File: config.mk
export PLATFORM = asap7
export DESIGN_NAME = priority_encoder8to3_seq
export DESIGN_NICKNAME = d
export VERILOG_FILES = /design/src/rtl/priority_encoder8to3_seq.sv
export SDC_FILE = /design/constraint.sdc
export NUM_CORES = 1
export LEC_CHECK = 0
export BUFFER_PORTS_ARGS = -buffer_cell BUFx2_ASAP7_75t_R
export CAP_MARGIN = 20
export CORE_MARGIN = 1.5
export CORE_UTILIZATION = 40
export CORNER = TC
export DETAILED_ROUTE_END_ITERATION = 8
export HOLD_SLACK_MARGIN = 2.0
export PLACE_DENSITY = 0.65
export SKIP_LAST_GASP = 1
export SYNTH_ARGS = -nofsm -noshare
export SYNTH_HDL_FRONTEND = slang
export SYNTH_SLANG_ARGS = --single-unit
export TNS_END_PERCENT = 50
File: constraint.sdc
# times in ps, capacitances in fF
create_clock -name clk -period 500 [get_ports clk]
set_input_delay 25 -clock clk [delete_from_list [all_inputs] [get_ports clk]]
set_output_delay 25 -clock clk [all_outputs]
set_load 3 [all_outputs]
File: src/rtl/priority_encoder8to3_seq.sv
// Registered 8-to-3 priority encoder with request latching.
// Pending requests are granted one index at a time over a V/ACK handshake.
module priority_encoder8to3_seq #(
  parameter int N_IN  = 8,
  parameter int IDX_W = 3
) (
  input  logic             clk,
  input  logic             rst_n,
  input  logic             E,
  input  logic [N_IN-1:0]  D,
  input  logic             ACK,
  output logic [IDX_W-1:0] Y,
  output logic             V,
  output logic [N_IN-1:0]  PEND,
  output logic             OVF
);

  typedef enum logic {
    IDLE  = 1'b0,
    GRANT = 1'b1
  } state_t;

  state_t            state, state_nxt;
  logic [N_IN-1:0]   pending, pending_nxt;
  logic [IDX_W-1:0]  y_q, y_nxt;
  logic              ovf_q, ovf_nxt;
  logic [N_IN-1:0]   set;
  logic [N_IN-1:0]   clr;
  logic [IDX_W-1:0]  top;
  logic              grant_done;

  // Highest set bit of the registered pending vector (bit 7 wins).
  always_comb begin
    top = '0;
    priority case (1'b1)
      pending[7]: top = 3'd7;
      pending[6]: top = 3'd6;
      pending[5]: top = 3'd5;
      pending[4]: top = 3'd4;
      pending[3]: top = 3'd3;
      pending[2]: top = 3'd2;
      pending[1]: top = 3'd1;
      pending[0]: top = 3'd0;
      default:    top = '0;
    endcase
  end

  // Request capture, overflow detection and FSM next state.
  // A new request on the granted bit outranks the ACK clear.
  always_comb begin
    state_nxt   = state;
    y_nxt       = y_q;
    grant_done  = (state == GRANT) && ACK;
    set         = D & {N_IN{E}};
    clr         = grant_done ? (N_IN'(1) << y_q) : '0;
    pending_nxt = (pending & ~clr) | set;
    ovf_nxt     = ovf_q | (|(set & pending & ~clr));
    unique case (state)
      IDLE: begin
        if (pending != '0) begin
          y_nxt     = top;
          state_nxt = GRANT;
        end
      end
      GRANT: begin
        if (ACK) state_nxt = IDLE;
      end
      default: state_nxt = IDLE;
    endcase
  end

  // State, index, pending and sticky overflow registers.
  always_ff @(posedge clk or negedge rst_n) begin
    if (!rst_n) begin
      state   <= IDLE;
      y_q     <= '0;
      pending <= '0;
      ovf_q   <= 1'b0;
    end else begin
      state   <= state_nxt;
      y_q     <= y_nxt;
      pending <= pending_nxt;
      ovf_q   <= ovf_nxt;
    end
  end

  assign Y    = y_q;
  assign V    = (state == GRANT);
  assign PEND = pending;
  assign OVF  = ovf_q;

endmodule
==> metrics.csv, run 1 <==
metric;value;unit
hp-class;primary input to register;
row_count;18;
cpMostUsedCell;OR5x1;
grt_pass1_wl;404;um
routedWlPerCell;1.541;um
setup_viol;0;
grt_pass1_vias;842;
track_usage;0.04693;
max-slew-margin-rel;0.7839;
drive_above_1_share;0.4146;
initialDrtViolationCount;42;
hpwlAfterDp;194.7;um
cts_setup_buffers;0;
gr-total-overflow;0;
finClkSkew;3.532;ps
die_w;8.126;um
root_buffer;BUFx2;
h-tree-depth;1;
grt_max_degree;14;
slowest_delay;84;ps
rsz0062_at_grt;no;
drc;0;
initial_utilization;0.4261;
final_cell_count_no_fill;159;
finalMaxSlewViolations;0;
crit_chain;INVx3 -> OR5x1 -> AO32x1 -> OA21x2 -> OR5x1;
ios;25;
powerDensity;8900;nW/um2
fin_crit_sh;0.5250;
max_cap_viol_count;0;
crit_path_end_kind;register;
nNetsFinal;136;
fin_crit;262.5;ps
synthCells;77;
crit_arrival;300;ps
m4_length;28;um
seq_area_frac_synth;0.4688;
avgSynthCellArea;0.1365;um2
dp.cells;147;
tns;0;ps
crit_fanout;6;
cts-buffers-inserted;3;
via_count;931;
worst_setup_path_start_kind;register;
path_class;register to register;
worst_pin_slew;69.17;ps
core;24.67;um2
synth_area;10.51;um2
clock.fmax;3810;MHz
drt-pass1-iter-count;4;
clock_latency;42;ps
p_leak;10.48;nW
die-area;66.03;um2
m2_length;91;um
synth-seq-cells;13;
io_buffer_count;24;
drt.antenna.violating_nets;0;
place_congestion;0.5012;
clock_path_buffers;2;
routed_via_density;5.855;
wl_m3;109;um
hold_violations;0;
cts-resized-gates;0;
status;finished, final reports clean;
antenna_cells;0;
slowest_stage;DFFASRHQNx1;
cts_tree;built;
die_y;8.126;um
synthToLayoutAreaGrowth;38.42;%
synthDistinctLibCells;19;
required;537;ps
dr.max_layer_used;M5;
yosys_warnings;1;
p_total;0.1295;mW
cts_sinks;13;
ir_worst_vdd;3.412;mV
clk_pin_slew_worst_paths;24;ps
drt_wl_total;245;um
==> per-stage QoR <==
| stage | hold slack (ps) | setup WS [ps] | area [um2] | util |
|---|---|---|---|---|
| after detailed placement | 32.65 | 242.1 | 13.68 | 0.5544 |
| after global routing | 2.078 | 228.2 | 14.55 | 0.5898 |
| after global placement | 32.33 | 242.1 | 13.68 | 0.5544 |
| after floorplan | 3.837 | 248.6 | 11.04 | - |
| after CTS | 2.275 | 237.4 | 14.33 | 0.5810 |
| final | 4.111 | 237.5 | 14.55 | 0.5898 |
==> state kept, by name, indices dropped and copies added, names as in the netlist <==
signal / flops
PEND: 8
Y: 3
OVF: 1
V: 1
==> placed cells by master, fill, tap and decap left out, drive strengths merged <==
| master | n |
|---|---|
| AND2 | 6 |
| AND3 | 2 |
| AND4 | 3 |
| AO21 | 8 |
| AO22 | 4 |
| AO32 | 3 |
| AOI21 | 2 |
| BUF | 36 |
| DFFASRHQN | 13 |
| INV | 16 |
| NAND2 | 2 |
| OA21 | 5 |
| OA211 | 1 |
| OR4 | 3 |
| OR5 | 6 |
| TIEHI | 13 |
==> area by class of cell <==
class                      instances  area, um2
tie                               13     0.5686
inverter                          16     0.7582
clock buffer                       4     0.2916
multi-input combinational         45      4.622
sequential                        13      4.928
timing repair buffer              32      2.333
fill                             155      10.12
tap                               36      1.050
==> path summary, 6_finish.rpt <==
path | startpoint | end | slack [ps] | depth (start not counted)
hold / removal | D[0] | PEND[0]$_DFF_PN0_ | 4 | 2
hold reg to reg | Y[1]$_DFFE_PN0P_ | Y[1]$_DFFE_PN0P_ | 74 | 1
setup / recovery | Y[2]$_DFFE_PN0P_ | OVF$_DFF_PN0_ | 238 | 5
min in group asynchronous | rst_n | PEND[6]$_DFF_PN0_ | 12 | 3
max in group asynchronous | rst_n | Y[0]$_DFFE_PN0P_ | 467 | 3
setup reg to reg | Y[2]$_DFFE_PN0P_ | OVF$_DFF_PN0_ | 238 | 5
==> kinds of logic (layout without fill, tap and decap cells) <==
group / count (synthesis) / count (layout) / share of synthesized area
AND/OR/NAND/NOR: 22 / 22 / 0.2080
AO/OA/AOI/OAI: 23 / 23 / 0.2316
buffers and inverters: 18 / 52 / 0.08738
other: 1 / 13 / 0.004161
flip-flops: 13 / 13 / 0.4688
==> routing by layer <==
metal | GRT usage | vias to the layer above
M6 | 0 | 0
M4 | 0.02153 | 19
M3 | 0.08291 | 63
M7 | 0 | -
M5 | 0.02250 | 0
M1 | - | 356
M2 | 0.1044 | 493
==> repair_timing <==
| item | in CTS | in global routing |
|---|---|---|
| hold buffers | 5 | 3 |
| hold endpoints to repair | 16 | 3 |
| endpoints found under the setup margin | 0 | 0 |
==> power by group <==
group / internal [mW] / switching (mW) / total [mW]
clock: 0.00813 / 0.0104 / 0.0185
sequential: 0.0419 / 0.0132 / 0.0552
combinational: 0.0265 / 0.0293 / 0.0558
total: 0.0766 / 0.0529 / 0.130
==> worst max-delay path, delay by kind of cell (launching register included) <==
family	cells	cell delay, ps
and+or+nand+nor	2	98
DFF	1	84
AOI/OAI and AO/OA	2	59
buffers and inverters	1	16
==> synthesized netlist by cell type <==
cell         count  area share
DFFASRHQNx1     13        0.47
INVx1           13       0.054
AO21x1           8       0.067
AND2x2           6       0.050
OR5x1            6       0.067
OA21x2           5       0.049
AO22x1           4       0.050
AND4x1           3       0.029
AO32x1           3       0.033
OR4x1            3       0.029
AND3x1           2       0.017
AOI21x1          2       0.022
INVx2            2       0.011
NAND2x1          2       0.017
BUFx2            1      0.0069
BUFx3            1      0.0083
INVx3            1      0.0069
OA211x2          1       0.011
TIEHIx1          1      0.0042
Power figures use the tool's default switching activity.
==> run 2: changes to the inputs <==
PLACE_DENSITY = 0.68   (was 0.65)
clock period = 240 ps   (was 500 ps; I/O delays follow)
==> run 2 against run 1 <==
Against the previous run: the flow now finishes with violations (negative setup slack); design area is 9.2% higher; hold slack worse by 0.58 ps; largest power group unchanged; wire length is 6.1% higher; die area stayed put; highest routed layer unchanged; critical path depth stayed put; sequential share of layout area is 2.9 points lower; critical endpoint unchanged; core utilization is 5.4 points higher; non-clock buffer count is 15 higher; count of clock-buffer cells in the layout stayed put.
==> metrics.csv, run 2 (synthesis gave the netlist of run 1 again) <==
metric;value;unit;change
pre_cts_slack;-8.324;ps;was 242.1 ps
grt_pass1_vias;967;;was 842
crit_fanout;6;;unchanged
die-area;66.03;um2;unchanged
cts_tree;built;;unchanged
ios;25;;unchanged
crit_path_end_kind;register;;unchanged
cts-resized-gates;0;;unchanged
cts_sinks;13;;unchanged
layout_setup_ws;-7.161;ps;was 237.5 ps
hold_path.startpoint;E;;was D[0]
clk_pin_slew_worst_paths;25;ps;was 24 ps
track_usage;0.05063;;was 0.04693
drt_wl_total;260;um;was 245 um
hold_violations;0;;unchanged
clock.fmax;4046;MHz;was 3810 MHz
clock_path_buffers;2;;unchanged
largest_register_ffs;8;;unchanged
nNetsFinal;151;;was 136
hp-class;primary input to register;;unchanged
final_cell_count_no_fill;174;;was 159
rr_startpoint;Y[0]$_DFFE_PN0P_;;was Y[2]$_DFFE_PN0P_
setup_viol;1;;was 0
worst_setup_path_start_kind;register;;unchanged
max_cap_viol_count;0;;unchanged
routedWlPerCell;1.494;um;was 1.541 um
drc;0;;unchanged
root_buffer;BUFx2;;unchanged
switching_share;0.3815;;was 0.4085
required;276;ps;was 537 ps
combPwrFrac;0.540;;was 0.431
gr-total-overflow;0;;unchanged
place_area;14.43;um2;was 13.68 um2
cp-startpoint;Y[0]$_DFFE_PN0P_;;was Y[2]$_DFFE_PN0P_
dp.cells;155;;was 147
fin_crit_sh;1.030;;was 0.5250
power_frac_clock;0.123;;was 0.143
synthToLayoutAreaGrowth;51.18;%;was 38.42%
clock_latency;42;ps;about the same
die_y;8.126;um;unchanged
p_total;0.3113;mW;was 0.1295 mW
mostFrequentLayoutCells;38 x BUFx2, 13 x DFFASRHQNx1, 13 x TIEHIx1, 13 x INVx1, 12 x BUFx3;;was 36 x BUFx2, 13 x DFFASRHQNx1, 13 x TIEHIx1, 13 x INVx1, 8 x AO21x1
finalMaxSlewViolations;0;;unchanged
drt.antenna.violating_nets;0;;unchanged
worst_pin_slew;61.43;ps;was 69.17 ps
initial_utilization;0.4261;;unchanged
crit_arrival;283;ps;was 300 ps
rsz0062_at_grt;yes;;was no
postLayoutCellArea;15.89;um2;was 14.55 um2
whs_path_depth;2;;unchanged
reg2reg_depth;5;;unchanged
io_buffer_count;24;;unchanged
seqPwrFrac;0.338;;was 0.426
via_count;1021;;was 931
ir_worst_vdd;8.314;mV;was 3.412 mV
h-tree-depth;1;;unchanged
max-slew-margin-rel;0.8080;;was 0.7839
place_congestion;0.5007;;was 0.5012
layout_commonest_cell;BUFx2;;unchanged
intPower;0.1926;mW;was 0.07659 mW
fin_crit;247.2;ps;was 262.5 ps
drt-pass1-iter-count;2;;was 4
grt_max_degree;14;;unchanged
row_count;18;;unchanged
violations;negative setup slack;;
p_leak;12.44;nW;was 10.48 nW
status;finished, violations left;;was finished, final reports clean
die_w;8.126;um;unchanged
drive_above_1_share;0.4783;;was 0.4146
initialDrtViolationCount;9;;was 42
cts-buffers-inserted;3;;unchanged
fin_util;0.6442;;was 0.5898
path_class;register to register;;unchanged
core;24.67;um2;unchanged
routed_via_density;5.868;;was 5.855
hpwlAfterDp;209;um;was 194.7 um
switching_power;0.1188;mW;was 0.05291 mW
antenna_cells;0;;unchanged
finClkSkew;2.638;ps;was 3.532 ps
powerDensity;19590;nW/um2;was 8900 nW/um2
grt_pass1_wl;434;um;was 404 um
-- run 2: cell types whose count changed in the layout (fill, tap and decap cells not counted), sizes merged --
cell  change
BUF      +15
-- run 2: critical path: stages (launching register included) --
cell and delay (ps):
DFFASRHQNx1 80, INVx2 16, OR5x1 51, AND2x2 24, AO32x1 30, OR5x1 41
-- run 2: power groups by stage --
stage	sequential, mW	combinational (mW)	clock [mW]
floorplan	0.108	0.0930	0
global placement	0.107	0.152	0
detailed placement	0.108	0.152	0
CTS	0.105	0.166	0.0382
global route	0.107	0.176	0.0404
finish	0.105	0.168	0.0382
-- run 2: area by class of cell --
cell class,count,area (um2)
clock buffer,4,0.2916
timing repair buffer,47,3.674
sequential,13,4.928
inverter,16,0.7582
fill,144,8.777
tie,13,0.5686
tap,36,1.050
multi-input combinational,45,4.622
-- run 2: worst paths after layout --
kind / end / slack (ps)
setup / recovery: OVF$_DFF_PN0_ / -7
hold / removal: PEND[6]$_DFF_PN0_ / 4
setup reg to reg: OVF$_DFF_PN0_ / -7
hold reg to reg: PEND[0]$_DFF_PN0_ / 77
max in group asynchronous: PEND[7]$_DFF_PN0_ / 204
min in group asynchronous: V$_DFF_PN0_ / 15
-- run 2: timing repair --
item | 4_1_cts | 5_1_grt
pin swaps | 9 | 0
hold buffers | 10 | 0
setup buffers | 4 | 1
hold endpoints to repair | 20 | 0
setup endpoints to repair | 1 | 1
-- run 2: metal layers --
metal,track usage,vias to the layer above,wire [um]
M2,0.1025,543,92
M1,-,386,-
M7,0,-,0
M6,0,0,0
M5,0.02250,0,15
M4,0.02276,23,21
M3,0.09958,69,130
-- run 2: metrics by stage --
stage / TNS, ps / hold slack (ps)
CTS: -6.491 / 3.238
finish: -7.161 / 3.527
global route: -12.96 / 2.781
detailed placement: -8.324 / 19.78
global placement: -6.361 / 19.18
floorplan: -5.968 / -9.163
==> run 3: changes to the inputs <==
--- a/config.mk
+++ b/config.mk
@@ -9,9 +9,8 @@
 export CAP_MARGIN = 20
 export CORE_MARGIN = 1.5
-export CORE_UTILIZATION = 40
+export CORE_UTILIZATION = 25
 export CORNER = TC
 export DETAILED_ROUTE_END_ITERATION = 8
 export HOLD_SLACK_MARGIN = 2.0
-export PLACE_DENSITY = 0.68
 export SKIP_LAST_GASP = 1
 export SYNTH_ARGS = -nofsm -noshare
==> constraint.sdc (replaced) <==
# times in ps, capacitances in fF
create_clock -name clk -period 240 [get_ports clk]
set_input_delay 72 -clock clk [delete_from_list [all_inputs] [get_ports clk]]
set_output_delay 72 -clock clk [all_outputs]
set_load 3 [all_outputs]
==> run 3 against run 2 <==
Against the previous run: flip-flop and latch count unchanged; worst setup slack got worse by 14 ps; clock skew up 1.6 ps; maximum frequency fell by 5.3%; non-clock buffer count fell by 11; hold slack gained 22 ps; critical path depth down 2; count of clock-buffer cells in the layout unchanged; design area about the same; register-to-register slack got worse by 9 ps; final cell count is 0.57% lower; the run still ends with negative setup slack unresolved.
==> metrics.csv, run 3 (synthesis gave the netlist of run 1 again) <==
metric;value;unit;change
hpwlAfterDp;218.4;um;was 209 um
cts_sinks;13;;unchanged
dp.cells;165;;was 155
max_cap_viol_count;0;;unchanged
power_frac_clock;0.158;;was 0.123
max-slew-margin-rel;0.8026;;was 0.8080
ctsHoldBuffers;0;;was 10
rsz0062_at_grt;yes;;unchanged
die-area;89.95;um2;was 66.03 um2
routedWlPerCell;1.503;um;was 1.494 um
reg2reg_depth;5;;unchanged
p_leak;12.85;nW;was 12.44 nW
required;168;ps;was 276 ps
largest_register_ffs;8;;unchanged
powerDensity;21200;nW/um2;was 19,590 nW/um2
track_usage;0.03675;;was 0.05063
drt.antenna.violating_nets;0;;unchanged
intPower;0.2140;mW;was 0.1926 mW
root_buffer;BUFx2;;unchanged
grt_max_degree;14;;unchanged
slowest_stage;DFFASRHQNx1;;unchanged
io_buffer_count;24;;unchanged
grt_pass1_wl;410;um;was 434 um
worst_setup_path_start_kind;register;;unchanged
clock_path_buffers;2;;unchanged
combPwrFrac;0.536;;was 0.540
mostFrequentLayoutCells;23 x BUFx2, 13 x DFFASRHQNx1, 13 x TIEHIx1;;was 38 x BUFx2, 13 x DFFASRHQNx1, 13 x TIEHIx1, 13 x INVx1, 12 x BUFx3
initial_utilization;0.2634;;was 0.4261
fillers;208;;was 144
switching_share;0.3656;;was 0.3815
row_count;23;;was 18
final_cell_count_no_fill;173;;was 174
place_congestion;0.4993;;was 0.5007
slowest_delay;83;ps;was 80 ps
hp-class;primary input to asynchronous set/reset pin;;was primary input to register
layout_commonest_cell;BUFx2;;unchanged
ir_worst_vdd;4.185;mV;was 8.314 mV
status;finished, violations left;;unchanged
routed_via_density;5.387;;was 5.868
violations;negative setup slack;;unchanged
setup_viol;6;;was 1
ios;25;;unchanged
hold_violations;0;;unchanged
clock.fmax;3833;MHz;was 4046 MHz
die_w;9.484;um;was 8.126 um
via_count;932;;was 1,021
core;39.91;um2;was 24.67 um2
finalMaxSlewViolations;0;;unchanged
layout_setup_ws;-20.92;ps;was -7.161 ps
clk_pin_slew_worst_paths;28;ps;was 25 ps
switching_power;0.1233;mW;was 0.1188 mW
seqPwrFrac;0.306;;was 0.338
fin_crit_sh;1.087;;was 1.030
crit_path_end_kind;output port;;was register
multi_input_area;4.622;um2;unchanged
seqCellArea;4.928;um2;unchanged
worst_pin_slew;63.15;ps;was 61.43 ps
crit_arrival;189;ps;was 283 ps
crit_chain;INVx2 -> BUFx3 -> BUFx6f;;was INVx2 -> OR5x1 -> AND2x2 -> AO32x1 -> OR5x1
path_class;register to output port;;was register to register
gr-total-overflow;0;;unchanged
grt_pass1_vias;893;;was 967
synthToLayoutAreaGrowth;51.32;%;was 51.18%
drive_above_1_share;0.4488;;was 0.4783
crit_fanout;6;;unchanged
drt_wl_total;260;um;unchanged
fin_crit;260.9;ps;was 247.2 ps
cts-buffers-inserted;3;;unchanged
drt-pass1-iter-count;2;;unchanged
cts_tree;built;;unchanged
finClkSkew;4.282;ps;was 2.638 ps
fin_util;0.3986;;was 0.6442
die_y;9.484;um;was 8.126 um
antenna_cells;0;;unchanged
initialDrtViolationCount;31;;was 9
postLayoutCellArea;15.91;um2;was 15.89 um2
h-tree-depth;1;;unchanged
drc;0;;unchanged
clock_latency;44;ps;was 42 ps
nNetsFinal;140;;was 151
place_area;14.73;um2;was 14.43 um2
[run 3: cell types whose count changed in the layout (fill, tap and decap cells not counted)]
cell,before,now
BUFx3,12,10
BUFx6f,1,6
BUFx2,38,23
INVx3,1,3
INVx1,13,11
BUFx10,0,1
[run 3: power groups by stage]
stage,Combinational [mW],Clock (mW),Sequential (mW)
6_report,0.181,0.0533,0.103
5_1_grt,0.189,0.0560,0.105
4_1_cts,0.165,0.0537,0.104
3_5_place_dp,0.146,0,0.109
3_3_place_gp,0.145,0,0.109
2_1_floorplan,0.0930,0,0.108
[run 3: layout make-up]
| cell class | instances | area share |
|---|---|---|
| flip-flops and latches | 13 | 0.3098 |
| multi-input cells | 45 | 0.2906 |
| repair buffers | 36 | 0.2016 |
| well taps | 46 | 0.08433 |
| inverters | 16 | 0.05133 |
| tie cells | 13 | 0.03575 |
| clock buffers | 4 | 0.02658 |
[run 3: final timing paths]
check / startpoint / to / slack, ps
worst max-delay path: Y[1]$_DFFE_PN0P_ / Y[1] / -21
worst min-delay path: rst_n / PEND[4]$_DFF_PN0_ / 25
worst max register to register: Y[2]$_DFFE_PN0P_ / OVF$_DFF_PN0_ / -16
worst min register to register: Y[0]$_DFFE_PN0P_ / Y[0]$_DFFE_PN0P_ / 73
max in group asynchronous: rst_n / V$_DFF_PN0_ / 194
min in group clk: D[3] / PEND[3]$_DFF_PN0_ / 45
[run 3: critical path, delay by kind of cell (launching register included)]
family	cells	cell delay, ps
buffers and inverters	3	62
flip-flops	1	83
[run 3: timing repair]
| action | 4_1_cts | 5_1_grt |
|---|---|---|
| setup buffers | 2 | 2 |
| pin swaps | 3 | 1 |
| gates resized for setup | 7 | 8 |
| endpoints found under the setup margin | 9 | 11 |
[run 3: metrics by stage]
| stage | hold WS (ps) | TNS (ps) | setup WS (ps) | power, mW |
|---|---|---|---|---|
| floorplan | 50.84 | -5.968 | -5.968 | 0.2008 |
| global placement | 73.87 | -27.45 | -24.15 | 0.2533 |
| detailed placement | 74.25 | -32.90 | -27.47 | 0.2546 |
| CTS | 26.46 | -77.72 | -23.09 | 0.3221 |
| global route | 26.14 | -104.0 | -25.88 | 0.3494 |
| finish | 25.48 | -55.54 | -20.92 | 0.3373 |
[run 3: per-layer routing]
metal	routed length [um]	GRT usage
M2	92	0.07394
M5	12	0.01324
M3	125	0.07302
M7	0	0
M4	29	0.01916
M6	0	0
